`src/rtl/bbox_msg_reader_pkg.sv`:
```
// Shared definitions for the bounding-box message reader and the image
// processor register map it talks to.
package bbox_msg_reader_pkg;

  // Reader FSM states; *_RD are bus strobe cycles, *_WT the matching wait cycles.
  typedef enum logic [3:0] {
    ST_IDLE,
    ST_STAT_RD,
    ST_STAT_WT,
    ST_BACKOFF,
    ST_ID_RD,
    ST_ID_WT,
    ST_TL_RD,
    ST_TL_WT,
    ST_BR_RD,
    ST_BR_WT,
    ST_PRESENT,
    ST_FLUSH,
    ST_FLUSH_WT
  } state_e;

  // Slave register map
  localparam logic [2:0]  ADDR_STATUS    = 3'd0;
  localparam logic [2:0]  ADDR_MSG       = 3'd1;
  localparam int          FLUSH_BIT      = 4;
  localparam logic [31:0] FLUSH_CMD      = 32'h1 << FLUSH_BIT;
  localparam logic [31:0] DEFAULT_MSG_ID = 32'h0052_4242;  // "RBB"

  // A message is ID + top-left + bottom-right; never start one unless all are queued.
  localparam logic [7:0]  MSG_WORDS      = 8'd3;

  // Horizontal centre of a box; the 12-bit sum cannot overflow.
  function automatic logic [10:0] box_centre(input logic [10:0] a, input logic [10:0] b);
    logic [11:0] sum;
    sum = {1'b0, a} + {1'b0, b};
    return 11'(sum >> 1);
  endfunction

endpackage

```
`src/rtl/bbox_msg_reader_mm_read_port.sv`:
```
// Avalon-MM access sequencer: one strobe cycle followed by one wait cycle in
// which the read data is valid. Requests arriving during the wait cycle are
// held off, so the slave never sees two strobes back to back.
module bbox_msg_reader_mm_read_port (
  input  logic        clk,
  input  logic        reset,
  input  logic        i_req,
  input  logic        i_write,
  input  logic [2:0]  i_addr,
  input  logic [31:0] i_wdata,
  output logic        o_accept,
  output logic        o_done,
  output logic [31:0] o_rdata,
  output logic        m_chipselect,
  output logic        m_read,
  output logic        m_write,
  output logic [2:0]  m_address,
  output logic [31:0] m_writedata,
  input  logic [31:0] m_readdata
);

  logic r_wait;
  logic w_strobe;

  assign w_strobe     = i_req & ~r_wait;
  assign o_accept     = w_strobe;
  assign o_done       = r_wait;
  assign o_rdata      = m_readdata;

  // Strobes are decoded from the requester's state, so a reset drops them at once.
  assign m_chipselect = w_strobe;
  assign m_read       = w_strobe & ~i_write;
  assign m_write      = w_strobe & i_write;
  assign m_address    = w_strobe ? i_addr : 3'd0;
  assign m_writedata  = (w_strobe & i_write) ? i_wdata : 32'd0;

  // Track the wait cycle that follows every accepted strobe.
  always_ff @(posedge clk or posedge reset) begin
    if (reset) begin
      r_wait <= 1'b0;
    end else begin
      r_wait <= w_strobe;
    end
  end

endmodule

```
`src/rtl/bbox_msg_reader.sv`:
```
// Drains "RBB" bounding-box messages from the image processor's message FIFO
// and presents them as a valid/ready box stream with delivery/error counters.
module bbox_msg_reader
  import bbox_msg_reader_pkg::*;
#(
  parameter int          POLL_INTERVAL = 1024,
  parameter logic [31:0] MSG_ID        = DEFAULT_MSG_ID,
  parameter logic [10:0] IMAGE_W       = 11'd640
) (
  input  logic        clk,
  input  logic        reset,
  input  logic        enable,
  output logic        m_chipselect,
  output logic        m_read,
  output logic        m_write,
  output logic [2:0]  m_address,
  output logic [31:0] m_writedata,
  input  logic [31:0] m_readdata,
  output logic        box_valid,
  input  logic        box_ready,
  output logic [10:0] box_x_min,
  output logic [10:0] box_y_min,
  output logic [10:0] box_x_max,
  output logic [10:0] box_y_max,
  output logic [10:0] box_centre_x,
  output logic        box_empty,
  output logic [15:0] box_count,
  output logic [7:0]  err_count
);

  localparam int TIMER_W = (POLL_INTERVAL > 1) ? $clog2(POLL_INTERVAL) : 1;
  localparam logic [TIMER_W-1:0] TIMER_LOAD = TIMER_W'(POLL_INTERVAL - 1);

  state_e              r_state;
  state_e              w_state_next;
  logic [TIMER_W-1:0]  r_timer;

  logic                w_req;
  logic                w_write;
  logic [2:0]          w_addr;
  logic [31:0]         w_wdata;
  logic                w_accept;
  logic                w_done;
  logic [31:0]         w_rdata;

  logic                w_load_timer;
  logic                w_err_inc;
  logic                w_latch_tl;
  logic                w_latch_br;
  logic                w_present;

  logic [7:0]          w_size;
  logic [10:0]         w_word_x;
  logic [10:0]         w_word_y;
  logic                w_coord_err;

  logic [10:0]         r_tl_x;
  logic [10:0]         r_tl_y;
  logic [10:0]         r_br_x;
  logic [10:0]         r_br_y;

  logic                r_box_valid;
  logic [10:0]         r_box_x_min;
  logic [10:0]         r_box_y_min;
  logic [10:0]         r_box_x_max;
  logic [10:0]         r_box_y_max;
  logic [10:0]         r_box_centre_x;
  logic                r_box_empty;
  logic [15:0]         r_box_count;
  logic [7:0]          r_err_count;

  bbox_msg_reader_mm_read_port u_port (
    .clk          (clk),
    .reset        (reset),
    .i_req        (w_req),
    .i_write      (w_write),
    .i_addr       (w_addr),
    .i_wdata      (w_wdata),
    .o_accept     (w_accept),
    .o_done       (w_done),
    .o_rdata      (w_rdata),
    .m_chipselect (m_chipselect),
    .m_read       (m_read),
    .m_write      (m_write),
    .m_address    (m_address),
    .m_writedata  (m_writedata),
    .m_readdata   (m_readdata)
  );

  // Field views of the word returned by the current read.
  assign w_size      = w_rdata[15:8];
  assign w_word_x    = w_rdata[26:16];
  assign w_word_y    = w_rdata[10:0];
  assign w_coord_err = (r_tl_x >= IMAGE_W) || (w_word_x >= IMAGE_W);

  // State register.
  always_ff @(posedge clk or posedge reset) begin
    if (reset) begin
      r_state <= ST_IDLE;
    end else begin
      r_state <= w_state_next;
    end
  end

  // Next-state and bus request decode. Dropping enable lets the access in
  // flight finish and then parks in IDLE; only a message whose last word has
  // already been read is carried through to completion.
  always_comb begin
    w_state_next = r_state;
    w_req        = 1'b0;
    w_write      = 1'b0;
    w_addr       = ADDR_STATUS;
    w_wdata      = 32'd0;
    w_load_timer = 1'b0;
    w_err_inc    = 1'b0;
    w_latch_tl   = 1'b0;
    w_latch_br   = 1'b0;
    w_present    = 1'b0;
    case (r_state)
      ST_IDLE: begin
        if (enable && !r_box_valid) w_state_next = ST_STAT_RD;
      end
      ST_STAT_RD: begin
        w_req  = 1'b1;
        w_addr = ADDR_STATUS;
        if (w_accept) w_state_next = ST_STAT_WT;
      end
      ST_STAT_WT: begin
        if (w_done) begin
          if (!enable) begin
            w_state_next = ST_IDLE;
          end else if (w_size >= MSG_WORDS) begin
            w_state_next = ST_ID_RD;
          end else begin
            w_load_timer = 1'b1;
            w_state_next = ST_BACKOFF;
          end
        end
      end
      ST_BACKOFF: begin
        if (!enable || r_timer == '0) w_state_next = ST_IDLE;
      end
      ST_ID_RD: begin
        w_req  = 1'b1;
        w_addr = ADDR_MSG;
        if (w_accept) w_state_next = ST_ID_WT;
      end
      ST_ID_WT: begin
        if (w_done) begin
          if (!enable) begin
            w_state_next = ST_IDLE;
          end else if (w_rdata != MSG_ID) begin
            w_err_inc    = 1'b1;
            w_state_next = ST_FLUSH;
          end else begin
            w_state_next = ST_TL_RD;
          end
        end
      end
      ST_TL_RD: begin
        w_req  = 1'b1;
        w_addr = ADDR_MSG;
        if (w_accept) w_state_next = ST_TL_WT;
      end
      ST_TL_WT: begin
        if (w_done) begin
          w_latch_tl   = 1'b1;
          w_state_next = enable ? ST_BR_RD : ST_IDLE;
        end
      end
      ST_BR_RD: begin
        w_req  = 1'b1;
        w_addr = ADDR_MSG;
        if (w_accept) w_state_next = ST_BR_WT;
      end
      ST_BR_WT: begin
        if (w_done) begin
          w_latch_br = 1'b1;
          if (w_coord_err) begin
            w_err_inc    = 1'b1;
            w_state_next = ST_FLUSH;
          end else begin
            w_state_next = ST_PRESENT;
          end
        end
      end
      ST_PRESENT: begin
        w_present    = 1'b1;
        w_state_next = ST_IDLE;
      end
      ST_FLUSH: begin
        w_req   = 1'b1;
        w_write = 1'b1;
        w_addr  = ADDR_STATUS;
        w_wdata = FLUSH_CMD;
        if (w_accept) w_state_next = ST_FLUSH_WT;
      end
      ST_FLUSH_WT: begin
        if (w_done) w_state_next = ST_IDLE;
      end
      default: begin
        w_state_next = ST_IDLE;
      end
    endcase
  end

  // Poll back-off timer: loaded on an undersized STATUS, counts to zero in BACKOFF.
  always_ff @(posedge clk or posedge reset) begin
    if (reset) begin
      r_timer <= '0;
    end else if (w_load_timer) begin
      r_timer <= TIMER_LOAD;
    end else if (r_state == ST_BACKOFF && r_timer != '0) begin
      r_timer <= r_timer - 1'b1;
    end
  end

  // Capture the two coordinate words as they arrive.
  always_ff @(posedge clk or posedge reset) begin
    if (reset) begin
      r_tl_x <= '0;
      r_tl_y <= '0;
      r_br_x <= '0;
      r_br_y <= '0;
    end else begin
      if (w_latch_tl) begin
        r_tl_x <= w_word_x;
        r_tl_y <= w_word_y;
      end
      if (w_latch_br) begin
        r_br_x <= w_word_x;
        r_br_y <= w_word_y;
      end
    end
  end

  // Output box register and handshake; fields only change when a new box is presented.
  always_ff @(posedge clk or posedge reset) begin
    if (reset) begin
      r_box_valid    <= 1'b0;
      r_box_x_min    <= '0;
      r_box_y_min    <= '0;
      r_box_x_max    <= '0;
      r_box_y_max    <= '0;
      r_box_centre_x <= '0;
      r_box_empty    <= 1'b0;
      r_box_count    <= '0;
    end else if (w_present) begin
      r_box_valid    <= 1'b1;
      r_box_x_min    <= r_tl_x;
      r_box_y_min    <= r_tl_y;
      r_box_x_max    <= r_br_x;
      r_box_y_max    <= r_br_y;
      r_box_centre_x <= box_centre(r_tl_x, r_br_x);
      r_box_empty    <= (r_tl_x > r_br_x);
      r_box_count    <= r_box_count + 16'd1;
    end else if (r_box_valid && box_ready) begin
      r_box_valid    <= 1'b0;
    end
  end

  // Saturating decode-error counter.
  always_ff @(posedge clk or posedge reset) begin
    if (reset) begin
      r_err_count <= '0;
    end else if (w_err_inc && r_err_count != 8'hFF) begin
      r_err_count <= r_err_count + 8'd1;
    end
  end

  assign box_valid    = r_box_valid;
  assign box_x_min    = r_box_x_min;
  assign box_y_min    = r_box_y_min;
  assign box_x_max    = r_box_x_max;
  assign box_y_max    = r_box_y_max;
  assign box_centre_x = r_box_centre_x;
  assign box_empty    = r_box_empty;
  assign box_count    = r_box_count;
  assign err_count    = r_err_count;

endmodule

```
`config.mk`:
```
export PLATFORM = asap7
export DESIGN_NAME = bbox_msg_reader
export DESIGN_NICKNAME = d
export VERILOG_FILES = /design/src/rtl/bbox_msg_reader_pkg.sv /design/src/rtl/bbox_msg_reader_mm_read_port.sv /design/src/rtl/bbox_msg_reader.sv
export SDC_FILE = /design/constraint.sdc
export NUM_CORES = 1
export LEC_CHECK = 0
export BUFFER_PORTS_ARGS = -buffer_cell BUFx2_ASAP7_75t_R
export CORE_UTILIZATION = 62
export CORNER = TC
export DETAILED_ROUTE_END_ITERATION = 8
export GPL_ROUTABILITY_DRIVEN = 0
export HOLD_SLACK_MARGIN = 6.0
export PLACE_DENSITY = 0.88
export REMOVE_ABC_BUFFERS = 1
export SLEW_MARGIN = 20
export SYNTH_ARGS = -nofsm -noshare
export SYNTH_HDL_FRONTEND = slang
export SYNTH_SLANG_ARGS = --single-unit
export TNS_END_PERCENT = 100
```
`constraint.sdc`:
```
# times in ps, capacitances in fF
create_clock -name clk -period 605 [get_ports clk]
set_input_delay 60.5 -clock clk [delete_from_list [all_inputs] [get_ports clk]]
set_output_delay 60.5 -clock clk [all_outputs]
set_load 5 [all_outputs]
```
Yosys cells after proc, flatten, opt, wreduce, memory -nomap -nowiden
Cells that the tools add are included.

operators by class
  multiplexer cells = 43
  add/sub/neg operators = 4
  reduce and logical (&&, ||, !) cells = 16
  magnitude comparators = 4
  eq/ne operators = 26
  bitwise logic cells = 5

operators with widths
  kind                                                                 number
  two-way mux 4 bit                                                    15
  one-hot mux 4 bit (12 select lines)                                  1
  inequality test 32 x 23 -> 1 bit, second input constant              1
  greater-or-equal comparator 11 x 10 -> 1 bit, second input constant  2
  == test 4 bit, second input constant                                 5
  two-way mux 1 bit                                                    20
  two-way mux 10 bit                                                   2
  inequality test 2 x 1 -> 1 bit, second input constant                10
  adder 16 x 1 -> 16 bit, second input constant                        1
  == test 4 x 3 -> 1 bit, second input constant                        4
  adder 11 x 11 -> 12 bit                                              1
  AND reduction 12 bit                                                 1
  > comparator 11 bit                                                  1
  logical NOT 10 bit                                                   1
  two-way mux 5 bit                                                    2
  nonzero test 10 bit                                                  1
  subtractor 10 x 1 -> 10 bit, second input constant                   1
  adder 8 x 1 -> 8 bit, second input constant                          1
  == test 4 x 2 -> 1 bit, second input constant                        2
  greater-or-equal comparator 8 x 2 -> 1 bit, second input constant    1
  inequality test 8 bit, second input constant                         1
  two-way mux 3 bit                                                    2
  OR reduction 5 bit                                                   1
  == test 4 x 1 -> 1 bit, second input constant                        1
  10 further kinds                                                     20

storage, ports and cells
  word-level logic and storage cells = 114
  output and inout port bits = 119
  bits in registers = 140

Longest topological paths before layout
Gate-level depths: netlist (run 1).

  depth after elaboration = 6
  depth in mapped cells = 9
  mapped depth without buffers = 9

Hierarchy
A second synthesis (run 1) with hierarchy kept.

unflattened totals
  cells, all modules = 829
  area, all modules = 116.859 sq um

by module, submodules not included
  module                        sequential area each (sq um)  instances  area each (sq um)  cells an instance
  bbox_msg_reader               52.692                        1          109.379            750
  bbox_msg_reader_mm_read_port  0.379                         1          7.480              79

Worst setup path before layout (run 1)
Ideal clock, no wire load.

  kind = register -> register
  from = reg r_tl_x[0]
  to = reg r_box_centre_x[9] (netlist: box_centre_x[9])
  path slack = 244.6 ps
  buffers on the path = 0
  setup time = 18.9 ps
  clock period less this slack = 360.4 ps
  arrival = 341.6 ps
  cell stages (with the launch flop) = 10
  cell sequence = DFFASRHQNx1 -> OR2x2 -> INVx1 -> FAx1 -> MAJx2 -> OA221x2 -> OR3x1 -> OA221x2 -> XNOR2x2 -> OA21x2

on the way
  longest elaborated chain between the ends = 1

RTL lines
  element                  RTL line                   source
  from (decl)              bbox_msg_reader.sv:57      logic [10:0] r_tl_x;
  from (signal assigned)   bbox_msg_reader.sv:227     r_tl_x <= w_word_x;
  adder 11 x 11 -> 12 bit  bbox_msg_reader_pkg.sv:35  sum = {1'b0, a} + {1'b0, b};
  to (signal assigned)     bbox_msg_reader.sv:254     r_box_centre_x <= box_centre(r_tl_x, r_br_x);
  to (decl)                bbox_msg_reader.sv:67      logic [10:0] r_box_centre_x;

No other way between the ends.
A chain may end at the register's enable or synchronous reset.

Final worst setup path (run 1)
  from = reg r_state[0]
  to = reg r_box_y_max[8] (netlist: box_y_max[8])

on the way
  longest elaborated chain between the ends = 2

RTL lines
  element                 RTL line                source
  from (decl)             bbox_msg_reader.sv:34   state_e r_state;
  from (signal assigned)  bbox_msg_reader.sv:101  r_state <= w_state_next;
  == test 4 bit           bbox_msg_reader.sv:119  case (r_state)
  two-way mux 1 bit       bbox_msg_reader.sv:119
  to (signal assigned)    bbox_msg_reader.sv:253  r_box_y_max <= r_br_y;
  to (decl)               bbox_msg_reader.sv:66   logic [10:0] r_box_y_max;

No other way between the ends.

==> results of run 1 <==
[metal layers]
layer  up-vias  GRT usage
M7           -          0
M3         526     0.2164
M2        4175     0.2361
M4         114    0.03312
M5           0    0.03340
M1        2870          -
M6           0          0
[cell usage in the layout (no fill, tap or decap), types with 2 or more instances in the layout]
cell,n
INVx3,5
XOR2x2,7
NAND2x1,96
OR3x1,26
OA21x2,105
INVx6,3
BUFx3,3
AO21x1,10
MAJx2,11
AOI21x1,11
AO221x1,3
OA22x2,2
BUFx24,2
XNOR2x1,2
OA221x2,2
AND3x1,14
OR5x1,8
TIEHIx1,140
AOI22x1,2
INVx4,3
BUFx10,20
INVx1,116
TIELOx1,33
AND4x1,11
OA211x2,10
AO31x2,2
BUFx2,147
XNOR2x2,39
OAI21x1,9
OR4x1,11
DFFASRHQNx1,140
OA31x2,2
AOI211x1,3
OR2x2,20
NOR2x1,11
AND5x1,6
AND2x2,17
[final cells by class]
| class | count | area share |
|---|---|---|
| multi-input cells | 450 | 0.3623 |
| inverters | 117 | 0.03833 |
| tie cells | 173 | 0.05620 |
| repair buffers | 153 | 0.08955 |
| clock inverters | 11 | 0.007363 |
| well taps | 98 | 0.02122 |
| flip-flops and latches | 140 | 0.3942 |
| clock buffers | 21 | 0.03086 |
[worst min-delay path: cells and delay by family]
kind	cells	cell delay (ps)
buffers and inverters	4	67
[cell usage after synthesis (2+ instances only)]
cell type / instances / area share
AND3x1: 14 / 0.011
OA22x2: 2 / 0.0026
OA31x2: 2 / 0.0039
INVx1: 117 / 0.045
AOI21x1: 11 / 0.011
OR3x1: 26 / 0.020
XOR2x2: 7 / 0.0099
XNOR2x2: 39 / 0.055
OA211x2: 10 / 0.010
OAI21x1: 9 / 0.0093
XNOR2x1: 2 / 0.0031
OA221x2: 2 / 0.0041
AO221x1: 3 / 0.0039
OA21x2: 105 / 0.095
AND2x2: 17 / 0.013
DFFASRHQNx1: 140 / 0.47
MAJx2: 11 / 0.013
AOI211x1: 3 / 0.0046
AND4x1: 11 / 0.0099
NOR2x1: 11 / 0.0085
AND5x1: 6 / 0.0062
BUFx2: 78 / 0.050
OR4x1: 11 / 0.0099
NAND2x1: 96 / 0.074
AO21x1: 10 / 0.0077
OR2x2: 20 / 0.015
OR5x1: 8 / 0.0083
AOI22x1: 2 / 0.0026
AO31x2: 2 / 0.0041
[worst max-delay path by stage]
stage                          start          endpoint  slack [ps]  cells after the start
after floorplan           r_state[0]  box_centre_x[10]          20                      4
after global placement    r_state[0]   box_centre_x[8]         157                      5
after detailed placement  r_state[0]   box_centre_x[8]         147                      5
after CTS                 r_state[0]   box_centre_x[1]         146                      5
after global routing      r_state[0]   box_centre_x[1]         119                      5
final                     r_state[0]      box_y_max[8]         136                      5
[what timing repair did]
action                    CTS  global route
setup buffers               0             0
hold buffers               22             4
hold endpoints to repair   41            15
[registers in the layout (all words and copies together) (netlist names)]
signal	flops
box_x_min	11
err_count	8
box_empty	1
box_count	16
r_tl_y	11
box_x_max	11
r_state	4
u_port.o_done	1
box_valid	1
r_br_y	11
box_centre_x	11
box_y_max	11
r_timer	10
box_y_min	11
r_tl_x	11
r_br_x	11
[power by group]
group | internal, mW | total (mW) | switching, mW
logic | 0.00774 | 0.0312 | 0.0233
registers | 0.152 | 0.153 | 0.00000000000000000752
clock network | 0.151 | 0.264 | 0.113
total | 0.311 | 0.448 | 0.137
[metrics by stage]
| stage | worst slack [ps] | instance area (um^2) | utilization | instances |
|---|---|---|---|---|
| final | 136.0 | 134.6 | 0.7569 | 1163 |
| after global routing | 119.3 | 134.6 | 0.7569 | 1163 |
| after CTS | 145.6 | 133.5 | 0.7503 | 1157 |
| after detailed placement | 147.0 | 126.7 | 0.7124 | 1103 |
| after global placement | 157.4 | 126.7 | 0.7124 | 1103 |
| after floorplan | 19.63 | 114.5 | - | 880 |
[logic make-up (layout without fill, tap and decap cells)]
family	Yosys count	in the layout
simple gates	225	225
buf+inv	197	302
compound gates	165	165
flops	140	140
xor+xnor	48	48
fa+ha+maj	12	12
other cells	2	173
==> summary.txt, run 1 <==
Run status
  • Status: finished, final reports clean

Detailed routing
  • M3 Wirelength: 1.085 mm
  • Drt wl/cell: 1.803 um
  • Post-route antenna net violation count: 0
  • Initial DRC Count: 193
  • Total routed wirelength: 2.097 mm
  • DRC: 0
  • Pre-antenna DRT Iters: 4
  • Vias per inst: 6.608
  • Max Used Layer: M5
  • DR vias: 7685
  • M2 wire length: 704 um
  • M4 wire len: 220 um

Synthesis
  • Mapped cell area: 113.0 um^2
  • Seq/Total Area, Yosys: 0.4697
  • Synthesis warning total: 1
  • Syn avg cell area: 0.1432 um^2
  • Fraction of registers with async set or reset after synthesis: 1.000
  • Primary FF master, synth: DFFASRHQNx1
  • Compound-Gate Fraction of Synth Area: 0.1654
  • Xor-xnor portion of the synthesized cell area: 0.06840
  • Post-synthesis adder-cell area fraction: 0.01458
  • Unique masters post-synth: 43
  • Simple-gate share of the synthesized area: 0.1834
  • Syn Inst Count: 789
  • Flops & latches, synth: 140
  • Largest family of logic cells by synthesized area: simple AND/OR/NAND/NOR gates

Timing
  • Worst-Margin Slew: 231.6 ps
  • Clock skew: 5.402 ps
  • Fin crit share: 0.7752
  • RSZ-0062 raised after global routing: false
  • Hold slack: 15.05 ps
  • Fmax: 2132 MHz
  • Setup TNS Final: 0 ps
  • Setup violators final: 0
  • Slew HR: 0.2763
  • Minimum clock period: 469.0 ps
  • Fin. max-slew vios: 0
  • Final Hold Vio Count: 0

Layout
  • Diode count: 0
  • Area occupied by multi-input gates: 48.78 um^2
  • Area delta synth->final: 19.18%
  • Final #Nets: 1089
  • Fill count: 845
  • Share of cells above drive strength 1: 0.3822
  • Reg area: 53.07 um^2

Placed design
  • Port bufs: 121
  • DP HPWL: 1.509 mm

Global route
  • Vias in the first global route: 7038
  • Largest net degree at the start of global routing: 102
  • Total GRT Usage: 0.1057
  • First-pass GRT wire length: 3.332 mm
  • Total gr overflow: 0

Min path
  • Hold crit path type: input pin to asynchronous set/reset pin

Worst setup path
  • Reg2Reg Setup Slack: 136 ps
  • Nature of the critical path endpoint: register
  • Max stage delay on crit path: 119 ps
  • Worst r2r src: r_state[0]
  • CP Class: register to register
  • Slowest cell on crit path: NOR2x1
  • Buf/Inv on CP: 1
  • CP Cell Sequence: NAND2x1 > NOR2x1 > BUFx10 > NAND2x1 > OA21x2
  • Crit path max fanout: 43
  • R2R cell count: 5
  • Worst R2R End: box_y_max[8]
  • CP Launch Type: register
  • Top cell by count, worst path: NAND2x1
  • CP arrival: 533 ps
  • Req. time, crit path: 669 ps
  • Crit path max-delay family: simple AND/OR/NAND/NOR gates

Floorplanning
  • Core area: 177.9 um^2
  • Die width: 15.50 um
  • DIE AREA: 240.2 um^2
  • Rows: 49
  • Ports: 155
  • Die H: 15.50 um
  • Initial Utilization: 0.6351

Clock network
  • Clock latency on the worst-skew pair: 84 ps
  • TritonCTS clock tree: built
  • Clock Sinks: 140
  • CTS Root Cell: BUFx4
  • H-tree levels: 4
  • Number of buffers created by CTS: 17
  • Resized cells post-CTS: 0
  • Max clock buf depth: 2
  • Clock transition at path regs: 15 ps

Pwr
  • Worst vdd ir: 1.690 mV
  • Total chip power: 0.4475 mW
  • Pleak: 116.1 nW
  • Power Density: 3324 nW/um^2

Flow run
  • MaxCap Viol Count: 0
No activity file was read; power rests on OpenSTA's default activity.
==> inputs of run 2 (changes only) <==
Settings changed: CORE_UTILIZATION 62 to 52, PLACE_DENSITY 0.88 to 0.79.
Clock period 605 ps to 430 ps, I/O delays scaled along.
==> run 2 against run 1 <==
First-iteration DRC count decreased by 36%; sequential share of layout area decreased by 0.55 points; worst setup slack lost 92 ps; core utilization fell by 12 points; total power increased by 41%; register-to-register slack got worse by 80 ps; global-route usage fell by 1.3 points.
==> summary.txt, run 2 (same netlist as run 1, synthesis figures left out) <==
Run status
  • Status: finished, final reports clean (unchanged)

Detailed routing
  • Pre-antenna DRT Iters: 4 (unchanged)
  • Post-route antenna net violation count: 0 (unchanged)
  • Vias per inst: 6.395 (was 6.608)
  • Total routed wirelength: 2.136 mm (was 2.097 mm)
  • DRC: 0 (unchanged)
  • Drt wl/cell: 1.780 um (was 1.803 um)
  • Initial DRC Count: 123 (was 193)
  • DR vias: 7674 (was 7685)

Global route
  • First-pass GRT wire length: 3.451 mm (was 3.332 mm)
  • Largest net degree at the start of global routing: 78 (was 102)
  • Total GRT Usage: 0.09321 (was 0.1057)
  • Vias in the first global route: 7162 (was 7038)
  • Total gr overflow: 0 (unchanged)

Layout
  • Design area: 136.5 um^2 (was 134.6 um^2)
  • Fill count: 1141 (was 845)
  • Max reg flops: 16 (unchanged)
  • Commonest non-fill, non-tap cells in the layout: BUFx2 (171), DFFASRHQNx1 (140), TIEHIx1 (140) (was BUFx2 (147), DFFASRHQNx1 (140), TIEHIx1 (140))
  • Share of cells above drive strength 1: 0.3974 (was 0.3822)
  • Commonest non-fill, non-tap cell in the layout: BUFx2 (unchanged)
  • Area delta synth->final: 20.86% (was 19.18%)
  • Final #Nets: 1118 (was 1089)
  • Diode count: 0 (unchanged)

Floorplanning
  • Core area: 214.2 um^2 (was 177.9 um^2)
  • Initial Utilization: 0.5276 (was 0.6351)
  • DIE AREA: 280.2 um^2 (was 240.2 um^2)
  • Die H: 16.74 um (was 15.50 um)
  • Die width: 16.74 um (was 15.50 um)
  • Rows: 54 (was 49)
  • Ports: 155 (unchanged)

Clock network
  • Clock Sinks: 140 (unchanged)
  • Resized cells post-CTS: 0 (unchanged)
  • CTS Root Cell: BUFx4 (unchanged)
  • Number of buffers created by CTS: 17 (unchanged)
  • Clock latency on the worst-skew pair: 83 ps (was 84 ps)
  • Clock transition at path regs: 14 ps (was 15 ps)
  • Max clock buf depth: 2 (unchanged)
  • TritonCTS clock tree: built (unchanged)
  • H-tree levels: 4 (unchanged)

Placed design
  • DP HPWL: 1.570 mm (was 1.509 mm)
  • Port bufs: 121 (unchanged)
  • Placed cell areas: 127.9 um^2 (was 126.7 um^2)

Min path
  • Hold crit path type: input pin to asynchronous set/reset pin (unchanged)

Worst setup path
  • Nature of the critical path endpoint: output pin (was register)
  • CP arrival: 343 ps (was 533 ps)
  • Slowest cell on crit path: DFFASRHQNx1 (was NOR2x1)
  • Req. time, crit path: 387 ps (was 669 ps)
  • Worst r2r src: r_br_x[1] (was r_state[0])
  • CP Launch Type: register (unchanged)
  • Crit path max fanout: 15 (was 43)
  • Reg2Reg Setup Slack: 56 ps (was 136 ps)
  • Max stage delay on crit path: 65 ps (was 119 ps)
  • CP Class: register to output pin (was register to register)
  • CP startpoint: r_state[0] (unchanged)
  • CP Cell Sequence: BUFx3 > INVx1 > AND3x1 > AO21x1 > AND2x2 > OA21x2 > BUFx2 (was NAND2x1 > NOR2x1 > BUFx10 > NAND2x1 > OA21x2)

Timing
  • Worst-Margin Slew: 191.5 ps (was 231.6 ps)
  • Fin crit share: 0.8981
  • Hold slack: 12.80 ps (was 15.05 ps)
  • Final Hold Vio Count: 0 (unchanged)
  • Fmax: 2589 MHz
  • Slew HR: 0.4014 (was 0.2763)
  • Minimum clock period: 386.2 ps
  • RSZ-0062 raised after global routing: false (unchanged)
  • Setup TNS Final: 0 ps (unchanged)
  • Clock skew: 5.230 ps (was 5.402 ps)
  • Fin. max-slew vios: 0 (unchanged)
  • Setup violators final: 0 (unchanged)

Pwr
  • Worst vdd ir: 2.453 mV (was 1.690 mV)
  • Pleak: 118.1 nW (was 116.1 nW)
  • Power Density: 4635 nW/um^2 (was 3324 nW/um^2)

Flow run
  • MaxCap Viol Count: 0 (unchanged)
==> run 2: per-stage QoR <==
stage | std cells | power [mW] | util | setup slack [ps]
after floorplan | 880 | 0.2461 | - | -155.4
after global placement | 1122 | 0.2570 | 0.5974 | 68.48
after detailed placement | 1122 | 0.2571 | 0.5974 | 62.99
after CTS | 1193 | 0.6341 | 0.6352 | 43.06
after global routing | 1200 | 0.6515 | 0.6376 | 29.47
final | 1200 | 0.6329 | 0.6376 | 43.81
==> run 2: final timing paths <==
| check | to | cells past startpoint |
|---|---|---|
| min in group clk | err_count[7] | 4 |
| worst max register to register | box_centre_x[9] | 8 |
| worst min-delay path | box_y_max[3] | 3 |
| worst max-delay path | m_chipselect | 7 |
| worst min register to register | box_centre_x[10] | 1 |
| max in group asynchronous | box_x_max[0] | 4 |
==> run 2: final cells by class <==
| cell class | count | area (um^2) | share of cell area |
|---|---|---|---|
| multi-input combinational | 450 | 48.78 | 0.3573 |
| clock inverter | 4 | 0.3208 | 0.002349 |
| inverter | 117 | 5.161 | 0.03780 |
| tap | 108 | 3.149 | 0.02306 |
| timing repair buffer | 182 | 13.69 | 0.1003 |
| sequential | 140 | 53.07 | 0.3887 |
| tie | 173 | 7.567 | 0.05542 |
| clock buffer | 26 | 4.797 | 0.03513 |
==> run 2: what timing repair did <==
action	CTS	global route
endpoints found under the hold margin	99	14
hold buffers	41	7
setup buffers	0	0
==> run 2: worst max-delay path: cells and delay by family, from the launching register on <==
family                 cells  cell delay, ps
AOI/OAI and AO/OA          2              39
DFF                        1              65
and+or+nand+nor            2              53
buffers and inverters      3             101
==> run 2: metal layers <==
layer  GRT usage  up-vias  wire length, um  share of wire
M7             0        -                0              0
M6             0        0                0              0
M5       0.03428        0               98          0.046
M4       0.02489      126              190          0.089
M3        0.1865      462             1069           0.50
M2        0.2136     4160              779           0.36
M1             -     2926                -              -
==> run 2: where the power goes <==
part / total (mW) / leakage [nW] / internal, mW / switching, mW
registers: 0.215 / 20.2 / 0.215 / 0.0000000000000000103
logic: 0.0450 / 90.6 / 0.0114 / 0.0335
clock network: 0.373 / 7.33 / 0.228 / 0.145
total: 0.633 / 118 / 0.454 / 0.178
==> inputs of run 3 (changes only) <==
Clock period 430 ps to 350 ps, I/O delays scaled along.
==> run 3 against run 2 <==
Final cell count rose by 3.0%; design area rose by 2.7%; clock-buffer cell count down 4; core utilization increased by 1.7 points; critical path type is now register to register; largest power group unchanged; sequential share of layout area fell by 1.0 points; largest cell class unchanged; sequential power up 23%.
==> summary.txt, run 3 (same netlist as run 1, synthesis figures left out) <==
Run status
  • Status: finished, final reports clean (unchanged)

Timing
  • Fin crit share: 0.9722
  • Clock skew: 5.669 ps (was 5.230 ps)
  • Final Hold Vio Count: 0 (unchanged)
  • Worst-Margin Slew: 146.1 ps (was 191.5 ps)
  • Fmax: 2939 MHz
  • Minimum clock period: 340.3 ps
  • Setup violators final: 0 (unchanged)
  • Hold slack: 7.622 ps (was 12.80 ps)
  • Slew HR: 0.5434 (was 0.4014)
  • Fin. max-slew vios: 0 (unchanged)

Layout
  • Final #Nets: 1152 (was 1118)
  • Commonest non-fill, non-tap cells in the layout: BUFx2 (171), DFFASRHQNx1 (140), TIEHIx1 (140) (unchanged)
  • Diode count: 0 (unchanged)
  • Design area: 140.3 um^2 (was 136.5 um^2)
  • Commonest non-fill, non-tap cell in the layout: BUFx2 (unchanged)
  • Area delta synth->final: 24.15% (was 20.86%)
  • Layout Cells excl Fill: 1236 (was 1200)
  • Share of cells above drive strength 1: 0.4220 (was 0.3974)
  • Final Util: 0.6550 (was 0.6376)
  • Max reg flops: 16 (unchanged)

Detailed routing
  • Vias per inst: 6.443 (was 6.395)
  • Total routed wirelength: 2.227 mm (was 2.136 mm)
  • M3 Wirelength: 1.152 mm (was 1.069 mm)
  • Post-route antenna net violation count: 0 (unchanged)
  • M4 wire len: 169 um (was 190 um)
  • M2 wire length: 811 um (was 779 um)
  • Pre-antenna DRT Iters: 4 (unchanged)
  • Initial DRC Count: 135 (was 123)
  • Drt wl/cell: 1.802 um (was 1.780 um)
  • DRC: 0 (unchanged)
  • DR vias: 7964 (was 7674)

Floorplanning
  • Rows: 54 (unchanged)
  • Die width: 16.74 um (unchanged)
  • Initial Utilization: 0.5276 (unchanged)
  • Core area: 214.2 um^2 (unchanged)
  • DIE AREA: 280.2 um^2 (unchanged)
  • Die H: 16.74 um (unchanged)
  • Ports: 155 (unchanged)

Placed design
  • Placed Cells: 1149 (was 1122)
  • Placed cell areas: 130.5 um^2 (was 127.9 um^2)
  • DP HPWL: 1.626 mm (was 1.570 mm)
  • Port bufs: 121 (unchanged)

Worst setup path
  • Worst r2r src: r_tl_x[0] (was r_br_x[1])
  • CP startpoint: r_tl_x[0] (was r_state[0])
  • CP Class: register to register (was register to output pin)
  • Req. time, crit path: 413 ps (was 387 ps)
  • Max stage delay on crit path: 60 ps (was 65 ps)
  • CP arrival: 404 ps (was 343 ps)
  • Nature of the critical path endpoint: register (was output pin)
  • Crit path max fanout: 3 (was 15)
  • CP Launch Type: register (unchanged)
  • Slowest cell on crit path: DFFASRHQNx1 (unchanged)
  • Top cell by count, worst path: OA221x2
  • CP Cell Sequence: OR2x2 > INVx2 > FAx1 > MAJx2 > OA221x2 > OR3x1 > OA221x2 > XNOR2x2 > OA21x2 (was BUFx3 > INVx1 > AND3x1 > AO21x1 > AND2x2 > OA21x2 > BUFx2)

Flow run
  • MaxCap Viol Count: 0 (unchanged)

Clock network
  • Clock Sinks: 140 (unchanged)
  • Clock latency on the worst-skew pair: 84 ps (was 83 ps)
  • Number of buffers created by CTS: 17 (unchanged)
  • Clock transition at path regs: 16 ps (was 14 ps)
  • TritonCTS clock tree: built (unchanged)
  • H-tree levels: 4 (unchanged)
  • CTS Root Cell: BUFx4 (unchanged)
  • Max clock buf depth: 2 (unchanged)

Global route
  • First-pass GRT wire length: 3.612 mm (was 3.451 mm)
  • Vias in the first global route: 7321 (was 7162)
  • Total GRT Usage: 0.09847 (was 0.09321)
  • Total gr overflow: 0 (unchanged)
  • Largest net degree at the start of global routing: 57 (was 78)

Pwr
  • Worst vdd ir: 2.626 mV (was 2.453 mV)
  • Pleak: 126.2 nW (was 118.1 nW)
  • Power Density: 5655 nW/um^2 (was 4635 nW/um^2)
  • Total chip power: 0.7932 mW (was 0.6329 mW)

Min path
  • Hold crit path type: input pin to asynchronous set/reset pin (unchanged)
==> run 3: cell types whose count changed in the layout (fill, tap and decap cells not counted) <==
cell and change:
CKINVDCx5p33 +1, BUFx4f +1, INVx6 +1, INVx2 +5, BUFx3 +29, NAND2x2 +1, BUFx10 +5, INVx5 +2
INVx1 -5, INVx3 +2, BUFx8 -5, NAND2x1 -1
==> run 3: worst paths after layout <==
| check | end | slack, ps | cells after the start |
|---|---|---|---|
| max in group asynchronous | box_x_min[1] | 217 | 5 |
| min in group clk | r_br_y[10] | 11 | 4 |
| worst min-delay path | box_y_max[3] | 8 | 4 |
| worst max register to register | box_centre_x[9] | 10 | 9 |
| worst min register to register | box_centre_x[10] | 57 | 1 |
| worst max-delay path | box_centre_x[9] | 10 | 9 |
==> run 3: worst max-delay path, delay by kind of cell (launching register included) <==
| kind | cells | cell delay, ps |
|---|---|---|
| compound gates | 3 | 96 |
| xor+xnor | 1 | 29 |
| fa+ha+maj | 2 | 57 |
| buf+inv | 1 | 11 |
| flops | 1 | 60 |
| simple gates | 2 | 67 |
==> run 3: metrics by stage <==
step / worst slack [ps] / TNS [ps]
floorplan: -235.4 / -18428
global placement: 9.110 / 0
detailed placement: 7.498 / 0
CTS: 2.438 / 0
global route: -0.7828 / -0.7828
finish: 9.715 / 0
==> run 3: power by group <==
| part | switching, mW | leakage [nW] | total [mW] | internal, mW |
|---|---|---|---|---|
| sequential | 0.0000000000000000114 | 20.2 | 0.264 | 0.264 |
| combinational | 0.0414 | 98.4 | 0.0564 | 0.0149 |
| clock | 0.200 | 7.63 | 0.473 | 0.273 |
| total | 0.241 | 126 | 0.793 | 0.552 |
==> run 3: layout make-up <==
type / instances / area, um^2
inverter: 117 / 5.234
tie: 173 / 7.567
multi-input combinational: 450 / 48.84
clock buffer: 22 / 4.389
fill: 1115 / 73.89
clock inverter: 10 / 1.108
sequential: 140 / 53.07
tap: 108 / 3.149
timing repair buffer: 216 / 16.90
==> run 3: repair_timing <==
item                                    CTS  global route
setup buffers                             2             2
hold endpoints to repair                 99             2
resized for setup                         1             8
pin swaps                                 0             4
endpoints found under the setup margin    2             4
hold buffers                             49             2
==> run 3: layer usage <==
metal,up-vias,track usage
M1,2996,-
M7,-,0
M4,125,0.02531
M6,0,0
M3,413,0.2022
M2,4428,0.2229
M5,2,0.03313
